Note: the PDK is modified. The flow below ran on IHP SG13G2 with a modified .lib file, in which the cells' delays, pin capacitances and power were randomly rescaled. The results are therefore not those of the original IHP SG13G2. The other PDK files (.lef, .gds, wire RC) are unchanged.

<file path="config.mk">
export PLATFORM = ihp-sg13g2
export DESIGN_NAME = decoder_n_pipe_flat
export DESIGN_NICKNAME = d
export VERILOG_FILES = /design/src/rtl/decoder_n_pipe_if.sv /design/src/rtl/decoder_n_pipe.sv /design/src/flat_wrapper.sv
export SDC_FILE = /design/constraint.sdc
export NUM_CORES = 1
export LEC_CHECK = 0
export BUFFER_PORTS_ARGS = -buffer_cell sg13g2_buf_2
export CORE_AREA = 18 18 81 84
export DETAILED_ROUTE_END_ITERATION = 10
export DIE_AREA = 0 0 99 102
export GPL_ROUTABILITY_DRIVEN = 0
export HOLD_SLACK_MARGIN = 0.05
export LIB_FILES = /design/modified/sg13g2_stdcell_typ_1p20V_25C.lib
export PLACE_DENSITY = 0.56
export SYNTH_ARGS = -nofsm -noshare
export SYNTH_HDL_FRONTEND = slang
export SYNTH_SLANG_ARGS = --single-unit
export TNS_END_PERCENT = 30
</file>
<file path="constraint.sdc">
create_clock -name clk -period 2.1 [get_ports clk]
set_input_delay 0.42 -clock clk [delete_from_list [all_inputs] [get_ports clk]]
set_output_delay 0.42 -clock clk [all_outputs]
set_load 0.05 [all_outputs]
</file>
<file path="src/rtl/decoder_n_pipe_if.sv">
// Handshake bundle for decoder_n_pipe: one input beat channel and one decoded output channel.
// master drives the request side and out_ready; slave is the decoder.
interface decoder_n_pipe_if #(
    parameter int SEL_W = 2
);
    localparam int OUT_W = 1 << SEL_W;

    logic             in_valid;
    logic             in_ready;
    logic [SEL_W-1:0] sel;
    logic             en;
    logic [1:0]       mode;
    logic             out_valid;
    logic             out_ready;
    logic [OUT_W-1:0] out_data;
    logic [SEL_W-1:0] out_code;
    logic             out_last;

    modport master (
        output in_valid, sel, en, mode, out_ready,
        input  in_ready, out_valid, out_data, out_code, out_last
    );

    modport slave (
        input  in_valid, sel, en, mode, out_ready,
        output in_ready, out_valid, out_data, out_code, out_last
    );
endinterface

</file>
<file path="src/rtl/decoder_n_pipe.sv">
// Registered SEL_W-to-2^SEL_W decoder (one-hot, thermometer, sweep burst) with valid/ready on both sides.
// The output word is held internally active-high and inverted only at the port when INV_OUT=1.
module decoder_n_pipe #(
    parameter int SEL_W   = 2,
    parameter bit INV_OUT = 1'b0
) (
    input logic               clk,
    input logic               rst,
    decoder_n_pipe_if.slave   dec_bus
);
    localparam int OUT_W = 1 << SEL_W;

    typedef enum logic [1:0] {
        EMPTY = 2'd0,
        FULL  = 2'd1,
        SWEEP = 2'd2
    } state_t;

    state_t           state_q, state_d;
    logic [OUT_W-1:0] data_q, data_d;
    logic [SEL_W-1:0] code_q, code_d;
    logic             last_q, last_d;
    logic [SEL_W-1:0] count_q, count_d;
    logic [SEL_W-1:0] target_q, target_d;

    logic             in_ready;
    logic             accept;
    logic [SEL_W-1:0] count_inc;
    logic [OUT_W-1:0] onehot_sel;
    logic [OUT_W-1:0] thermo_sel;
    logic [OUT_W-1:0] onehot_next;

    assign count_inc = count_q + SEL_W'(1);

    generate
        for (genvar gi = 0; gi < OUT_W; gi++) begin : g_dec
            assign onehot_sel[gi]  = (SEL_W'(gi) == dec_bus.sel);
            assign thermo_sel[gi]  = (SEL_W'(gi) <= dec_bus.sel);
            assign onehot_next[gi] = (SEL_W'(gi) == count_inc);
        end
    endgenerate

    // A FULL stage can take a new beat in the same cycle its word leaves; SWEEP never can.
    assign in_ready = (state_q == EMPTY) || ((state_q == FULL) && dec_bus.out_ready);
    assign accept   = dec_bus.in_valid && in_ready;

    always_comb begin
        state_d  = state_q;
        data_d   = data_q;
        code_d   = code_q;
        last_d   = last_q;
        count_d  = count_q;
        target_d = target_q;
        case (state_q)
            EMPTY, FULL: begin
                if (accept) begin
                    code_d   = dec_bus.sel;
                    count_d  = '0;
                    target_d = dec_bus.sel;
                    last_d   = 1'b1;
                    state_d  = FULL;
                    if (!dec_bus.en) begin
                        data_d = '0;
                    end else begin
                        case (dec_bus.mode)
                            2'b01: data_d = thermo_sel;
                            2'b10: begin
                                data_d = OUT_W'(1);
                                code_d = '0;
                                if (dec_bus.sel != '0) begin
                                    last_d  = 1'b0;
                                    state_d = SWEEP;
                                end
                            end
                            default: data_d = onehot_sel;
                        endcase
                    end
                end else if ((state_q == FULL) && dec_bus.out_ready) begin
                    state_d = EMPTY;
                end
            end
            SWEEP: begin
                if (dec_bus.out_ready) begin
                    count_d = count_inc;
                    data_d  = onehot_next;
                    code_d  = count_inc;
                    if (count_inc == target_q) begin
                        last_d  = 1'b1;
                        state_d = FULL;
                    end
                end
            end
            default: state_d = EMPTY;
        endcase
    end

    always_ff @(posedge clk or posedge rst) begin
        if (rst) begin
            state_q  <= EMPTY;
            data_q   <= '0;
            code_q   <= '0;
            last_q   <= 1'b0;
            count_q  <= '0;
            target_q <= '0;
        end else begin
            state_q  <= state_d;
            data_q   <= data_d;
            code_q   <= code_d;
            last_q   <= last_d;
            count_q  <= count_d;
            target_q <= target_d;
        end
    end

    assign dec_bus.in_ready  = in_ready;
    assign dec_bus.out_valid = (state_q != EMPTY);
    assign dec_bus.out_data  = INV_OUT ? ~data_q : data_q;
    assign dec_bus.out_code  = code_q;
    assign dec_bus.out_last  = last_q;
endmodule

</file>
<file path="src/flat_wrapper.sv">
// flat-port wrapper written by rule: the top's interface ports become plain ports
module decoder_n_pipe_flat 
#(
    parameter int SEL_W   = 2,
    parameter bit INV_OUT = 1'b0
)
  (clk, rst, dec_bus_in_valid, dec_bus_sel, dec_bus_en, dec_bus_mode, dec_bus_out_ready, dec_bus_in_ready, dec_bus_out_valid, dec_bus_out_data, dec_bus_out_code, dec_bus_out_last);
  decoder_n_pipe_if #(.SEL_W(SEL_W)) dec_bus_i ();
  input logic clk;
  input logic rst;
  input wire logic [$bits(dec_bus_i.in_valid)-1:0] dec_bus_in_valid;
  input wire logic [$bits(dec_bus_i.sel)-1:0] dec_bus_sel;
  input wire logic [$bits(dec_bus_i.en)-1:0] dec_bus_en;
  input wire logic [$bits(dec_bus_i.mode)-1:0] dec_bus_mode;
  input wire logic [$bits(dec_bus_i.out_ready)-1:0] dec_bus_out_ready;
  output wire logic [$bits(dec_bus_i.in_ready)-1:0] dec_bus_in_ready;
  output wire logic [$bits(dec_bus_i.out_valid)-1:0] dec_bus_out_valid;
  output wire logic [$bits(dec_bus_i.out_data)-1:0] dec_bus_out_data;
  output wire logic [$bits(dec_bus_i.out_code)-1:0] dec_bus_out_code;
  output wire logic [$bits(dec_bus_i.out_last)-1:0] dec_bus_out_last;
  assign dec_bus_i.in_valid = dec_bus_in_valid;
  assign dec_bus_i.sel = dec_bus_sel;
  assign dec_bus_i.en = dec_bus_en;
  assign dec_bus_i.mode = dec_bus_mode;
  assign dec_bus_i.out_ready = dec_bus_out_ready;
  assign dec_bus_in_ready = dec_bus_i.in_ready;
  assign dec_bus_out_valid = dec_bus_i.out_valid;
  assign dec_bus_out_data = dec_bus_i.out_data;
  assign dec_bus_out_code = dec_bus_i.out_code;
  assign dec_bus_out_last = dec_bus_i.out_last;
  decoder_n_pipe #(.SEL_W(SEL_W), .INV_OUT(INV_OUT)) u_core (.clk(clk), .rst(rst), .dec_bus(dec_bus_i));
endmodule
</file>
<file path="ihp-sg13g2_excerpts/config.mk">
# From ihp-sg13g2/config.mk (excerpt)
# A value set with ?= is a default, which the design's own settings replace.
export DONT_USE_CELLS += \
sg13g2_lgcp_1 \
sg13g2_sighold \
sg13g2_slgcp_1 \
sg13g2_dfrbp_2
export CORE_MARGIN ?= 17.5
export PLACE_DENSITY ?= 0.65
export MIN_ROUTING_LAYER    ?= Metal2
export MAX_ROUTING_LAYER    ?= Metal5
</file>
<file path="ihp-sg13g2_excerpts/tech.lef">
# From ihp-sg13g2/lef/sg13g2_tech.lef (excerpt)
LAYER Metal1
  TYPE ROUTING ;
  DIRECTION HORIZONTAL ;
  PITCH 0.42 ;
  WIDTH 0.16 ;
END Metal1
LAYER Metal2
  TYPE ROUTING ;
  DIRECTION VERTICAL ;
  PITCH 0.48 ;
  WIDTH 0.20 ;
END Metal2
LAYER Metal3
  TYPE ROUTING ;
  DIRECTION HORIZONTAL ;
  PITCH 0.42 ;
  WIDTH 0.20 ;
END Metal3
LAYER Metal4
  TYPE ROUTING ;
  DIRECTION VERTICAL ;
  PITCH 0.48 ;
  WIDTH 0.20 ;
END Metal4
LAYER Metal5
  TYPE ROUTING ;
  DIRECTION HORIZONTAL ;
  PITCH 0.42 ;
  WIDTH 0.20 ;
END Metal5
# From ihp-sg13g2/lef/sg13g2_stdcell.lef (excerpt)
SITE CoreSite
  CLASS CORE ;
  SIZE 0.48 BY 3.78 ;
END CoreSite
</file>
<file path="ihp-sg13g2_excerpts/setRC.tcl">
# From ihp-sg13g2/setRC.tcl (excerpt)
# kohm/um and pF/um, for estimates until the routed wires are extracted.
set_layer_rc -layer Metal2 -resistance 2.53519E-03 -capacitance 1.69121E-04
set_layer_rc -layer Metal3 -resistance 1.54329E-03 -capacitance 1.82832E-04
set_layer_rc -layer Metal4 -resistance 6.31424E-04 -capacitance 1.66454E-04
set_layer_rc -layer Metal5 -resistance 6.84051E-04 -capacitance 8.57431E-05
set_wire_rc -signal -resistance 2.07259E-03 -capacitance 1.73072E-04
set_wire_rc -clock -resistance 2.48603E-03 -capacitance 1.44812E-04
</file>
<file path="ihp-sg13g2_excerpts/modified/cells.lib">
/* Modified .lib (not the original IHP SG13G2 values) */
/* Excerpt of the modified library that the flow read. It holds, for a selection of cell families,
   the type with the most total area after synthesis of run 1. It also covers part of the worst
   setup path after synthesis of run 1. Some of that path's arcs have their delay table, with only
   the index points near the path's slews and loads. Further tables are examples, with their first
   few index points only. Everything else is left out. */
/* /design/modified/sg13g2_stdcell_typ_1p20V_25C.lib (modified) */
library (sg13g2_stdcell_typ_1p20V_25C) {
  delay_model : table_lookup;
  capacitive_load_unit (1,pf);
  leakage_power_unit : "1pW";
  time_unit : "1ns";
  voltage_unit : "1V";
  nom_voltage : 1.2;
  power_lut_template (POWER_7x7ds1) {
    variable_1 : input_transition_time;
    variable_2 : total_output_net_capacitance;
  }
  lu_table_template (TIMING_DELAY_7x7ds1) {
    variable_1 : input_net_transition;
    variable_2 : total_output_net_capacitance;
  }
  power_lut_template (passive_POWER_7x1ds1) {
    variable_1 : input_transition_time;
  }
  cell (sg13g2_a22oi_1) {
    area : 10.8486;
    cell_leakage_power : 137.476;
    pin (Y) {
      direction : "output";
      function : "!((A1*A2)+(B1*B2))";
      timing () {
        related_pin : "A1";
        timing_sense : negative_unate;
        timing_type : combinational;
        cell_rise (TIMING_DELAY_7x7ds1) {
          index_1 ("0.0186, 0.0966, 0.174");
          index_2 ("0.001, 0.0234");
          values ( \
            "0.0421787, 0.144729", \
            "0.0639818, 0.170708", \
            "0.0769474, 0.192332" \
          );
        }
      }
    }
    pin (A1) {
      direction : "input";
      capacitance : 0.00263807;
      rise_capacitance : 0.00261848;
      fall_capacitance : 0.00265765;
    }
    pin (A2) {
      direction : "input";
      capacitance : 0.00263134;
      rise_capacitance : 0.002675;
      fall_capacitance : 0.00258768;
    }
    pin (B1) {
      direction : "input";
      capacitance : 0.00258219;
      rise_capacitance : 0.00269879;
      fall_capacitance : 0.0024656;
    }
    pin (B2) {
      direction : "input";
      capacitance : 0.00256308;
      rise_capacitance : 0.00261697;
      fall_capacitance : 0.0025092;
    }
  }
  cell (sg13g2_and2_1) {
    area : 9.072;
    cell_leakage_power : 105.96;
    pin (X) {
      direction : "output";
      function : "(A*B)";
      timing () {
        related_pin : "A";
        timing_sense : positive_unate;
        timing_type : combinational;
        cell_rise (TIMING_DELAY_7x7ds1) {
          index_1 ("0.0186, 0.0966");
          index_2 ("0.001, 0.0234, 0.039");
          values ( \
            "0.0629826, 0.128328, 0.169846", \
            "0.0935628, 0.159833, 0.201278" \
          );
        }
      }
    }
    pin (A) {
      direction : "input";
      capacitance : 0.00195777;
      rise_capacitance : 0.00195916;
      fall_capacitance : 0.00195637;
    }
    pin (B) {
      direction : "input";
      capacitance : 0.00195281;
      rise_capacitance : 0.00199391;
      fall_capacitance : 0.00191171;
    }
  }
  cell (sg13g2_buf_16) {
    area : 45.36;
    cell_leakage_power : 886.65;
    pin (X) {
      direction : "output";
      function : "A";
      timing () {
        related_pin : "A";
        timing_sense : positive_unate;
        timing_type : combinational;
        cell_rise (TIMING_DELAY_7x7ds1) {
          index_1 ("0.0186, 0.0966, 0.174");
          index_2 ("0.001, 0.3744, 0.624");
          values ( \
            "0.0475742, 0.110451, 0.147903", \
            "0.0795685, 0.14346, 0.180832", \
            "0.100322, 0.165927, 0.203134" \
          );
        }
      }
    }
    pin (A) {
      direction : "input";
      capacitance : 0.0121054;
      rise_capacitance : 0.0123084;
      fall_capacitance : 0.0119024;
    }
  }
  cell (sg13g2_dfrbpq_1) {
    area : 48.9888;
    cell_leakage_power : 311.415;
    pin (Q) {
      direction : "output";
      function : "IQ";
      timing () {
        related_pin : "CLK";
        timing_sense : non_unate;
        timing_type : rising_edge;
        cell_rise (TIMING_DELAY_7x7ds1) {
          index_1 ("0.0186, 0.0966, 0.174");
          index_2 ("0.001, 0.0234, 0.039");
          values ( \
            "0.12505, 0.177245, 0.211898", \
            "0.155106, 0.207762, 0.242507", \
            "0.175642, 0.2282, 0.262937" \
          );
        }
      }
    }
    pin (CLK) {
      direction : "input";
      capacitance : 0.0026312;
      rise_capacitance : 0.00282088;
      fall_capacitance : 0.00240989;
      internal_power () {
        rise_power (passive_POWER_7x1ds1) {
          index_1 ("0.0186, 0.0966");
          values ( \
            "0.0138085, 0.0133256" \
          );
        }
      }
    }
    pin (D) {
      direction : "input";
      capacitance : 0.00134864;
      rise_capacitance : 0.00133905;
      fall_capacitance : 0.00135823;
    }
    pin (RESET_B) {
      direction : "input";
      capacitance : 0.00483233;
      rise_capacitance : 0.00484176;
      fall_capacitance : 0.00482446;
    }
    ff (IQ,IQN) {
      clear : "RESET_B'";
      clocked_on : "CLK";
      next_state : "D";
    }
  }
  cell (sg13g2_inv_1) {
    area : 5.4432;
    cell_leakage_power : 42.2121;
    pin (Y) {
      direction : "output";
      function : "!(A)";
      timing () {
        related_pin : "A";
        timing_sense : negative_unate;
        timing_type : combinational;
        cell_rise (TIMING_DELAY_7x7ds1) {
          index_1 ("0.0186, 0.0966, 0.174");
          index_2 ("0.001, 0.0234");
          values ( \
            "0.0172743, 0.0713134", \
            "0.0334601, 0.106998", \
            "0.0415458, 0.135265" \
          );
        }
      }
    }
    pin (A) {
      direction : "input";
      capacitance : 0.00255203;
      rise_capacitance : 0.00259809;
      fall_capacitance : 0.00250598;
    }
  }
  cell (sg13g2_mux2_1) {
    area : 18.144;
    cell_leakage_power : 214.315;
    pin (X) {
      direction : "output";
      function : "(!S*A0)+(S*A1)";
      timing () {
        related_pin : "A0";
        timing_sense : positive_unate;
        timing_type : combinational;
        cell_rise (TIMING_DELAY_7x7ds1) {
          index_1 ("0.0186, 0.0966");
          index_2 ("0.001, 0.0234, 0.039");
          values ( \
            "0.087094, 0.164946, 0.213881", \
            "0.126244, 0.204463, 0.253504" \
          );
        }
      }
      internal_power () {
        related_pin : "S";
        rise_power (POWER_7x7ds1) {
          index_1 ("0.0186, 0.0966, 0.174");
          index_2 ("0.001, 0.0234, 0.039");
          values ( \
            "0.00853216, 0.00888993, 0.00891578", \
            "0.0084463, 0.00878593, 0.00884082", \
            "0.00841698, 0.00869005, 0.00874795" \
          );
        }
      }
    }
    pin (A0) {
      direction : "input";
      capacitance : 0.00230786;
      rise_capacitance : 0.0023431;
      fall_capacitance : 0.00227261;
    }
    pin (A1) {
      direction : "input";
      capacitance : 0.00239423;
      rise_capacitance : 0.00242933;
      fall_capacitance : 0.00235913;
    }
    pin (S) {
      direction : "input";
      capacitance : 0.00419176;
      rise_capacitance : 0.00423017;
      fall_capacitance : 0.00415334;
    }
  }
  cell (sg13g2_nand3_1) {
    area : 9.072;
    cell_leakage_power : 85.4411;
    pin (Y) {
      direction : "output";
      function : "!(A*B*C)";
      timing () {
        related_pin : "A";
        timing_sense : negative_unate;
        timing_type : combinational;
        cell_rise (TIMING_DELAY_7x7ds1) {
          index_1 ("0.0186, 0.0966");
          index_2 ("0.001, 0.0234");
          values ( \
            "0.0235691, 0.0822362", \
            "0.0453507, 0.121779" \
          );
        }
      }
    }
    pin (A) {
      direction : "input";
      capacitance : 0.00270698;
      rise_capacitance : 0.0027408;
      fall_capacitance : 0.00267317;
    }
    pin (B) {
      direction : "input";
      capacitance : 0.00282892;
      rise_capacitance : 0.00292802;
      fall_capacitance : 0.00272983;
    }
    pin (C) {
      direction : "input";
      capacitance : 0.00280042;
      rise_capacitance : 0.00291423;
      fall_capacitance : 0.0026866;
    }
  }
  cell (sg13g2_nor2_1) {
    area : 7.2576;
    pin (Y) {
      direction : "output";
      function : "!(A+B)";
      timing () {
        related_pin : "B";
        timing_sense : negative_unate;
        timing_type : combinational;
        cell_rise (TIMING_DELAY_7x7ds1) {
          index_1 ("0.0186, 0.0966, 0.174");
          index_2 ("0.039, 0.0648, 0.108");
          values ( \
            "0.196063, 0.308699, 0.497373", \
            "0.22297, 0.33604, 0.525032", \
            "0.249226, 0.362243, 0.551185" \
          );
        }
      }
    }
    pin (A) {
      direction : "input";
      capacitance : 0.00304068;
      rise_capacitance : 0.00301218;
      fall_capacitance : 0.00306918;
    }
    pin (B) {
      direction : "input";
      capacitance : 0.00291906;
      rise_capacitance : 0.00299277;
      fall_capacitance : 0.00284534;
    }
  }
  cell (sg13g2_nor2b_1) {
    area : 9.072;
    cell_leakage_power : 92.4832;
    pin (Y) {
      direction : "output";
      function : "!(A+!B_N)";
    }
    pin (A) {
      direction : "input";
      capacitance : 0.00292348;
      rise_capacitance : 0.00299738;
      fall_capacitance : 0.00284958;
    }
    pin (B_N) {
      direction : "input";
      capacitance : 0.00226593;
      rise_capacitance : 0.00229613;
      fall_capacitance : 0.00223574;
    }
  }
  cell (sg13g2_nor2b_2) {
    area : 12.7008;
    pin (Y) {
      direction : "output";
      function : "!(A+!B_N)";
      timing () {
        related_pin : "A";
        timing_sense : negative_unate;
        timing_type : combinational;
        cell_fall (TIMING_DELAY_7x7ds1) {
          index_1 ("0.0186, 0.0966");
          index_2 ("0.001, 0.0468");
          values ( \
            "0.0152397, 0.057921", \
            "0.0298646, 0.0930331" \
          );
        }
      }
    }
    pin (A) {
      direction : "input";
      capacitance : 0.00567165;
      rise_capacitance : 0.00582798;
      fall_capacitance : 0.00551533;
    }
    pin (B_N) {
      direction : "input";
      capacitance : 0.00268047;
      rise_capacitance : 0.00272502;
      fall_capacitance : 0.00263592;
    }
  }
  cell (sg13g2_o21ai_1) {
    area : 9.072;
    cell_leakage_power : 74.7176;
    pin (Y) {
      direction : "output";
      function : "!((A1+A2)*B1)";
      timing () {
        related_pin : "A1";
        timing_sense : negative_unate;
        timing_type : combinational;
        cell_rise (TIMING_DELAY_7x7ds1) {
          index_1 ("0.0186, 0.0966, 0.174");
          index_2 ("0.001, 0.0234, 0.039");
          values ( \
            "0.0634994, 0.212446, 0.314435", \
            "0.0905809, 0.24323, 0.345488", \
            "0.10819, 0.269577, 0.372209" \
          );
        }
      }
      internal_power () {
        related_pin : "B1";
        rise_power (POWER_7x7ds1) {
          index_1 ("0.0186, 0.0966, 0.174");
          index_2 ("0.001, 0.0234");
          values ( \
            "0.00162257, 0.00211461", \
            "0.00147563, 0.00188848", \
            "0.00161769, 0.00174989" \
          );
        }
      }
    }
    pin (A1) {
      direction : "input";
      capacitance : 0.00316926;
      rise_capacitance : 0.00325633;
      fall_capacitance : 0.00308218;
    }
    pin (A2) {
      direction : "input";
      capacitance : 0.00314016;
      rise_capacitance : 0.00331589;
      fall_capacitance : 0.00296444;
    }
    pin (B1) {
      direction : "input";
      capacitance : 0.00301705;
      rise_capacitance : 0.00310164;
      fall_capacitance : 0.00293246;
    }
  }
  cell (sg13g2_or2_2) {
    area : 10.8864;
    cell_leakage_power : 95.8278;
    pin (X) {
      direction : "output";
      function : "(A+B)";
      timing () {
        related_pin : "A";
        timing_sense : positive_unate;
        timing_type : combinational;
        cell_rise (TIMING_DELAY_7x7ds1) {
          index_1 ("0.0186, 0.0966");
          index_2 ("0.001, 0.0468");
          values ( \
            "0.0486015, 0.100877", \
            "0.0789291, 0.131765" \
          );
        }
      }
    }
    pin (A) {
      direction : "input";
      capacitance : 0.00257889;
      rise_capacitance : 0.00256659;
      fall_capacitance : 0.00259121;
    }
    pin (B) {
      direction : "input";
      capacitance : 0.00239781;
      rise_capacitance : 0.00245283;
      fall_capacitance : 0.00234278;
    }
  }
  cell (sg13g2_xnor2_1) {
    area : 14.5152;
    cell_leakage_power : 163.604;
    pin (Y) {
      direction : "output";
      function : "!(A^B)";
      timing () {
        related_pin : "A";
        timing_sense : non_unate;
        timing_type : combinational;
        cell_rise (TIMING_DELAY_7x7ds1) {
          index_1 ("0.0186, 0.0966, 0.174");
          index_2 ("0.001, 0.0234");
          values ( \
            "0.0647314, 0.221834", \
            "0.097506, 0.260114", \
            "0.117866, 0.293177" \
          );
        }
      }
    }
    pin (A) {
      direction : "input";
      capacitance : 0.00517205;
      rise_capacitance : 0.00520258;
      fall_capacitance : 0.00514151;
    }
    pin (B) {
      direction : "input";
      capacitance : 0.00468125;
      rise_capacitance : 0.00470084;
      fall_capacitance : 0.00466165;
    }
  }
}
</file>
Results with the modified .lib:
* Use of the excerpt's cells after synthesis of run 1
Cells by type:
- dfrbpq_1 | count 13, total area 636.9 µm²
- mux2_1 | count 5, total area 90.7 µm²
- o21ai_1 | count 8, total area 72.6 µm²
- nand3_1 | count 7, total area 63.5 µm²
- a22oi_1 | count 5, total area 54.2 µm²
- buf_16 | count 1, total area 45.4 µm²
- nor2b_1 | count 5, total area 45.4 µm²
- nor2_1 | count 5, total area 36.3 µm²
- inv_1 | count 6, total area 32.7 µm²
- nor2b_2 | count 2, total area 25.4 µm²
- xnor2_1 | count 1, total area 14.5 µm²
- or2_2 | count 1, total area 10.9 µm²
- and2_1 | count 1, total area 9.1 µm²
- types not in the excerpt (10) | count 26, total area 252.2 µm²
- all cells | count 86, total area 1389.6 µm²

* Worst setup path after synthesis of run 1, arc by arc
OpenSTA, ideal clock, no wires.
Start of the path: path type input to output, input arrival 0.4200 ns
Arc by arc:
- nor2b_2 | timing arc A->Y, edge in and out rise->fall, input transition 0.0000 ns, fanout 3, load capacitance 0.0087 pF, cell delay 0.0181 ns, output arrival 0.4381 ns
- nor2_1 | timing arc B->Y, edge in and out fall->rise, input transition 0.0238 ns, fanout 1, load capacitance 0.0500 pF, cell delay 0.2459 ns, output arrival 0.6840 ns
End of the path: data arrival time 0.6840 ns, required time 1.6800 ns, setup slack 0.9960 ns

Results with the modified .lib:
==> results of run 1 <==
[metrics by stage]
stage          area (um^2)  hold WS [ns]   util  setup slack, ns
3_5_place_dp          1480         0.222  0.368            0.992
4_1_cts               1520         0.237  0.378            0.995
3_3_place_gp          1480         0.215  0.368            0.999
6_report              1520         0.236  0.378            0.998
5_1_grt               1520         0.255  0.378            0.978
2_1_floorplan         1390         0.265      -            0.996
[worst max-delay path, stage by stage]
cell and delay, ns:
buf_2 0.07, nor2b_2 0.03, nor2_1 0.04, buf_2 0.12
[synthesized netlist by cell type]
cell,n
a22oi_1,5
nand2_1,6
buf_1,2
dfrbpq_1,13
a21oi_1,5
or2_1,1
nand3b_1,2
mux2_1,5
xor2_1,1
nand3_1,7
and2_1,1
nor3_1,2
a21o_1,1
xnor2_1,1
nor2_1,5
nor2b_1,5
o21ai_1,8
inv_1,6
or2_2,1
nand2b_1,5
nor2b_2,2
buf_8,1
buf_16,1
[how the worst max path moves through the flow]
stage | start | end | cells past startpoint | slack, ns
finish | dec_bus_out_ready | dec_bus_in_ready | 4 | 1.0
global route | dec_bus_out_ready | dec_bus_in_ready | 4 | 0.98
CTS | dec_bus_out_ready | dec_bus_in_ready | 4 | 0.99
detailed placement | dec_bus_out_ready | u_core.dec_bus.out_data[0]$_DFFE_PP0P_ | 4 | 0.99
global placement | dec_bus_out_ready | dec_bus_in_ready | 4 | 1.0
floorplan | dec_bus_out_ready | dec_bus_in_ready | 2 | 1.0
[area by class of cell]
| type | count | area (um^2) |
|---|---|---|
| multi-input cells | 63 | 637 |
| clock buffers | 4 | 41.7 |
| flip-flops and latches | 13 | 637 |
| repair buffers | 19 | 169 |
| inverters | 6 | 32.7 |
| fillers | 271 | 2490 |
[power by group through the flow]
stage               Clock, mW  Combinational, mW  Sequential, mW
floorplan                   0             0.0629           0.505
detailed placement          0              0.123           0.475
global placement            0              0.123           0.474
CTS                    0.0938              0.124           0.468
finish                 0.0910              0.123           0.467
global route            0.103              0.133           0.470
[sequential cells by signal, indices dropped and copies added (netlist names)]
| register | flops |
|---|---|
| u_core.dec_bus.out_last | 1 |
| u_core.dec_bus.out_code | 2 |
| u_core.state_q | 2 |
| u_core.count_q | 2 |
| u_core.target_q | 2 |
| u_core.dec_bus.out_data | 4 |
[logic make-up (layout without fill, tap and decap cells)]
family	Yosys count	count (layout)	synth area share
AOI/OAI and AO/OA	19	19	0.133
xor gates and xnor gates	2	2	0.0209
buffers and inverters	10	29	0.0836
DFF	13	13	0.458
muxes	5	5	0.0653
and+or+nand+nor	37	37	0.239
[cell usage in the layout, fill, tap and decap left out, drive strengths merged]
cell type | Yosys | final
dfrbpq | 13 | 13
xor2 | 1 | 1
inv | 6 | 6
o21ai | 8 | 8
buf | 4 | 23
nand3 | 7 | 7
and2 | 1 | 1
nand2b | 5 | 5
a21oi | 5 | 5
nor2 | 5 | 5
mux2 | 5 | 5
nor2b | 7 | 7
nand2 | 6 | 6
xnor2 | 1 | 1
nand3b | 2 | 2
a21o | 1 | 1
nor3 | 2 | 2
a22oi | 5 | 5
or2 | 2 | 2
[per-layer routing]
| layer | vias up | GRT usage | part of all wire |
|---|---|---|---|
| Metal2 | 291 | 0.0912 | 0.55 |
| Metal5 | - | 0 | 0 |
| Metal3 | 8 | 0.0598 | 0.44 |
| Metal1 | 341 | - | - |
| Metal4 | 0 | 0 | 0.0077 |
==> impl_results.md, run 1 <==
* Outcome: finished, final reports clean
* Htree depth at 1
* Chip width at 99 um
* # nets final at 115
* Cell count after synthesis at 86
* Starting DRT DRC Count at 24
* CTS tree: done
* CTS Buffer Depth at 2
* GRT overflow at 0
* Mapped cell area at 1390 um^2
* Worst Skew at 0.00585 ns
* Post-synth top area cell: dfrbpq_1
* Register area share after synthesis at 0.458
* Min-delay src: u_core.dec_bus.out_last$_DFFE_PP0P_
* Setup Viol. Count Final at 0
* Total Wirelength at 2480 um
* Die Area at 10100 um^2
* Final hold violations at 0
* Worst skew pair latency at 0.14 ns
* I/O pin count at 18
* Sw Ratio at 0.202
* Worst flop-to-flop path endpoint: u_core.dec_bus.out_data[0]$_DFFE_PP0P_
* Reg2reg path depth at 4
* Reg power frac at 0.686
* Slew margin rel. at 0.891
* Mean area per synthesized cell at 16.2 um^2
* Psw at 0.138 mW
* Internal at 0.543 mW
* Worst EP required at 1.68 ns
* Post-Syn Nets at 95
* Final period utilization at 0.525
* Max-slew violations at 0
* First-pass GRT wire length at 4070 um
* Setup Buffers After CTS at 0
* # diodes at 0
* Critical path capture point type: primary output
* Hold path cells at 2
* Worst vdd ir at 0.00141 V
* Max Cap Viol at 0
* Global-route usage over all layers at 0.0370
* Netlist cell types at 23
* Area delta synth->final at 9.14%
* R2R Path Start: u_core.state_q[1]$_DFFE_PP0P_
* CTS clk-pin slew, worst paths at 0.07 ns
* Power Total at 0.681 mW
* Hold endpoint: u_core.dec_bus.out_last$_DFFE_PP0P_
* Die H at 102 um
* #FFs+latches synth at 13
* Post-CTS sizing at 0
* Core Box Area at 4010 um^2
* CTS Buf Count at 3
* IO buf count at 17
* Synth area leaders: dfrbpq_1 46%, mux2_1 6.5%, o21ai_1 5.2%
* Non-filler cells, final at 105
* Final ANT Viol Nets at 0
* Layout cell share with drive strength beyond 1 at 0.229
* Initial Util at 0.347
* Critical Path Start Type: input port
* Worst path arrival time at 0.68 ns
* 1st-pass router iterations at 4
* Tmin final at 1.10 ns
* Clock Sinks at 13
* Post-Place Cells at 101
* Initial antenna violation count at 0
* Clk pwr share at 0.134
* CTS Hold Bufs at 0
* Worst Hold Class: flip-flop to flip-flop
* Metal3 routed WL at 1090 um
* Pleak at 90.1 nW
* PwrDens at 449 nW/um^2
* Final TNS setup at 0 ns
* Largest net degree at the start of global routing at 9
* Root Buffer: buf_2
* Share of the synthesized area in the top cell type at 0.458
* FP Rows at 17
* Vias per inst at 6.10
* Via count at 640
* Flop2flop setup slack at 1.18 ns
* Vias in the first global route at 672
* Detail Placement HPWL at 1960 um
* Pins over their fanout limit at 0
* Wire length on Metal4 at 19 um
* Worst-margin pin slew at 0.274 ns
* Yosys Warn Count at 1
* Max Freq at 908 MHz
* RSZ-0062 raised after global routing: false
* Tap Count at 0
* Worst-path fanout max at 6
* Critical path class: input port to primary output
* Wire length on Metal2 at 1370 um
* Residual DRC at 0
* Wire per inst at 23.6 um
* Comb pwr share at 0.180
Power figures use the tool's default switching activity.
==> run 2: changes to the inputs <==
--- a/config.mk
+++ b/config.mk
@@ -12,7 +12,7 @@
 export GPL_ROUTABILITY_DRIVEN = 0
 export HOLD_SLACK_MARGIN = 0.05
 export LIB_FILES = /design/modified/sg13g2_stdcell_typ_1p20V_25C.lib
-export PLACE_DENSITY = 0.56
+export PLACE_DENSITY = 0.58
 export SYNTH_ARGS = -nofsm -noshare
 export SYNTH_HDL_FRONTEND = slang
 export SYNTH_SLANG_ARGS = --single-unit
==> constraint.sdc (replaced) <==
create_clock -name clk -period 1 [get_ports clk]
set_input_delay 0.2 -clock clk [delete_from_list [all_inputs] [get_ports clk]]
set_output_delay 0.2 -clock clk [all_outputs]
set_load 0.05 [all_outputs]
Results with the modified .lib:
==> impl_results.md, run 2 (synthesis results as in run 1) <==
* Initial Util at 0.347
* Metal3 routed WL at 1030 um
* CTS Buf Count at 3
* Wire per inst at 22.9 um
* Max-slew violations at 0
* Final period utilization at 0.848
* Comb pwr share at 0.182
* Area delta synth->final at 9.79%
* Metal2 GRT Util at 0.0973
* Detail Placement HPWL at 1960 um
* Fill count at 280
* Worst skew pair latency at 0.14 ns
* Residual DRC at 0
* Power Total at 1.42 mW
* Placement Setup Slack at 0.115 ns
* Post-CTS sizing at 0
* Sw Ratio at 0.197
* Die Area at 10100 um^2
* CTS Hold Bufs at 0
* IO buf count at 17
* CTS clk-pin slew, worst paths at 0.06 ns
* Chip width at 99 um
* # diodes at 0
* Die H at 102 um
* 1st-pass router iterations at 4
* Final hold violations at 0
* CTS tree: done
* Final TNS setup at 0 ns
* Worst Skew at 0.00388 ns
* Total Wirelength at 2430 um
* Core Box Area at 4010 um^2
* Pins over their fanout limit at 0
* Clk pwr share at 0.129
* Fin util at 0.381
* Setup Viol. Count Final at 0
* Worst Hold Class: flip-flop to flip-flop
* Most frequent cells in the layout: 21 x buf_2, 13 x dfrbpq_1, 8 x o21ai_1
* Pleak at 88.1 nW
* Internal at 1.14 mW
* Largest net degree at the start of global routing at 9
* Outcome: finished, final reports clean
* Layout cell share with drive strength beyond 1 at 0.236
* Critical path capture point type: flip-flop
* Setup Buffers After CTS at 0
* Starting DRT DRC Count at 27
* Post-route cell area at 1530 um^2
* Max Cap Viol at 0
* Min Hold Slack at 0.227 ns
* Post-Place Cells at 102
* Vias per inst at 6.00
* Routing usage on Metal4 at 0
* Metal3 usage at 0.0509
* Reg power frac at 0.689
* First-pass GRT wire length at 4000 um
* Htree depth at 1
* Tmin final at 0.848 ns
* Critical path class: flip-flop to flip-flop
* Wire length on Metal4 at 6 um
* Most used routing layer: Metal2
* Tap Count at 0
* Worst EP required at 1.05 ns
* Slew margin rel. at 0.892
* Worst-margin pin slew at 0.272 ns
* Wire length on Metal2 at 1400 um
* Clock Sinks at 13
* Worst setup margin at 0.152 ns
* Psw at 0.281 mW
* Root Buffer: buf_2
* CTS Buffer Depth at 2
* # nets final at 116
* Final ANT Viol Nets at 0
* RSZ-0062 raised after global routing: false
* GRT overflow at 0
* Worst path arrival time at 0.90 ns
* Worst-path fanout max at 7
* Max FFs per register at 4
* Flop2flop setup slack at 0.15 ns
* Via count at 636
* Worst vdd ir at 0.00196 V
* FP Rows at 17
* I/O pin count at 18
* Max Freq at 1180 MHz
* Vias in the first global route at 670
* Placement Cell Area at 1480 um^2
* Non-filler cells, final at 106
* Critical Path Start Type: flip-flop
* Global-route usage over all layers at 0.0359
* Initial antenna violation count at 0
* Commonest non-fill, non-tap cell in the layout: buf_2
* PwrDens at 933 nW/um^2
==> run 2: cell types whose count changed in the layout (fill, tap and decap cells not counted) <==
cell | previous run | this run
buf_2 | 20 | 21
==> run 2: final timing paths <==
| path | cells after the start | endpoint | start |
|---|---|---|---|
| max in group asynchronous | 3 | u_core.dec_bus.out_code[1]$_DFFE_PP0P_ | rst |
| setup / recovery | 3 | u_core.dec_bus.out_data[0]$_DFFE_PP0P_ | u_core.state_q[1]$_DFFE_PP0P_ |
| hold / removal | 2 | u_core.dec_bus.out_last$_DFFE_PP0P_ | u_core.dec_bus.out_last$_DFFE_PP0P_ |
| hold reg to reg | 2 | u_core.dec_bus.out_last$_DFFE_PP0P_ | u_core.dec_bus.out_last$_DFFE_PP0P_ |
| setup reg to reg | 3 | u_core.dec_bus.out_data[0]$_DFFE_PP0P_ | u_core.state_q[1]$_DFFE_PP0P_ |
| min in group asynchronous | 2 | u_core.target_q[0]$_DFFE_PP0P_ | rst |
==> run 2: cell type report <==
cell class / instances / area (um^2) / share of cell area
Clock buffer: 4 / 41.7 / 0.0273
Inverter: 6 / 32.7 / 0.0214
Multi-Input combinational cell: 63 / 637 / 0.417
Sequential cell: 13 / 637 / 0.417
Timing Repair Buffer: 20 / 178 / 0.117
==> run 2: layer usage <==
metal,share of wire,up-vias
Metal1,-,340
Metal2,0.57,294
Metal3,0.42,2
Metal4,0.0025,0
Metal5,0,-
==> run 2: worst max-delay path: stages, from the launching register on <==
cell and delay [ns]:
dfrbpq_1 0.19, nand2b_1 0.09, o21ai_1 0.23, mux2_1 0.24
==> run 2: power groups by stage <==
stage / clock, mW / sequential, mW / combinational (mW)
floorplan: 0 / 1.06 / 0.132
finish: 0.184 / 0.981 / 0.259
CTS: 0.191 / 0.981 / 0.261
detailed placement: 0 / 0.996 / 0.260
global route: 0.211 / 0.985 / 0.281
global placement: 0 / 0.995 / 0.259
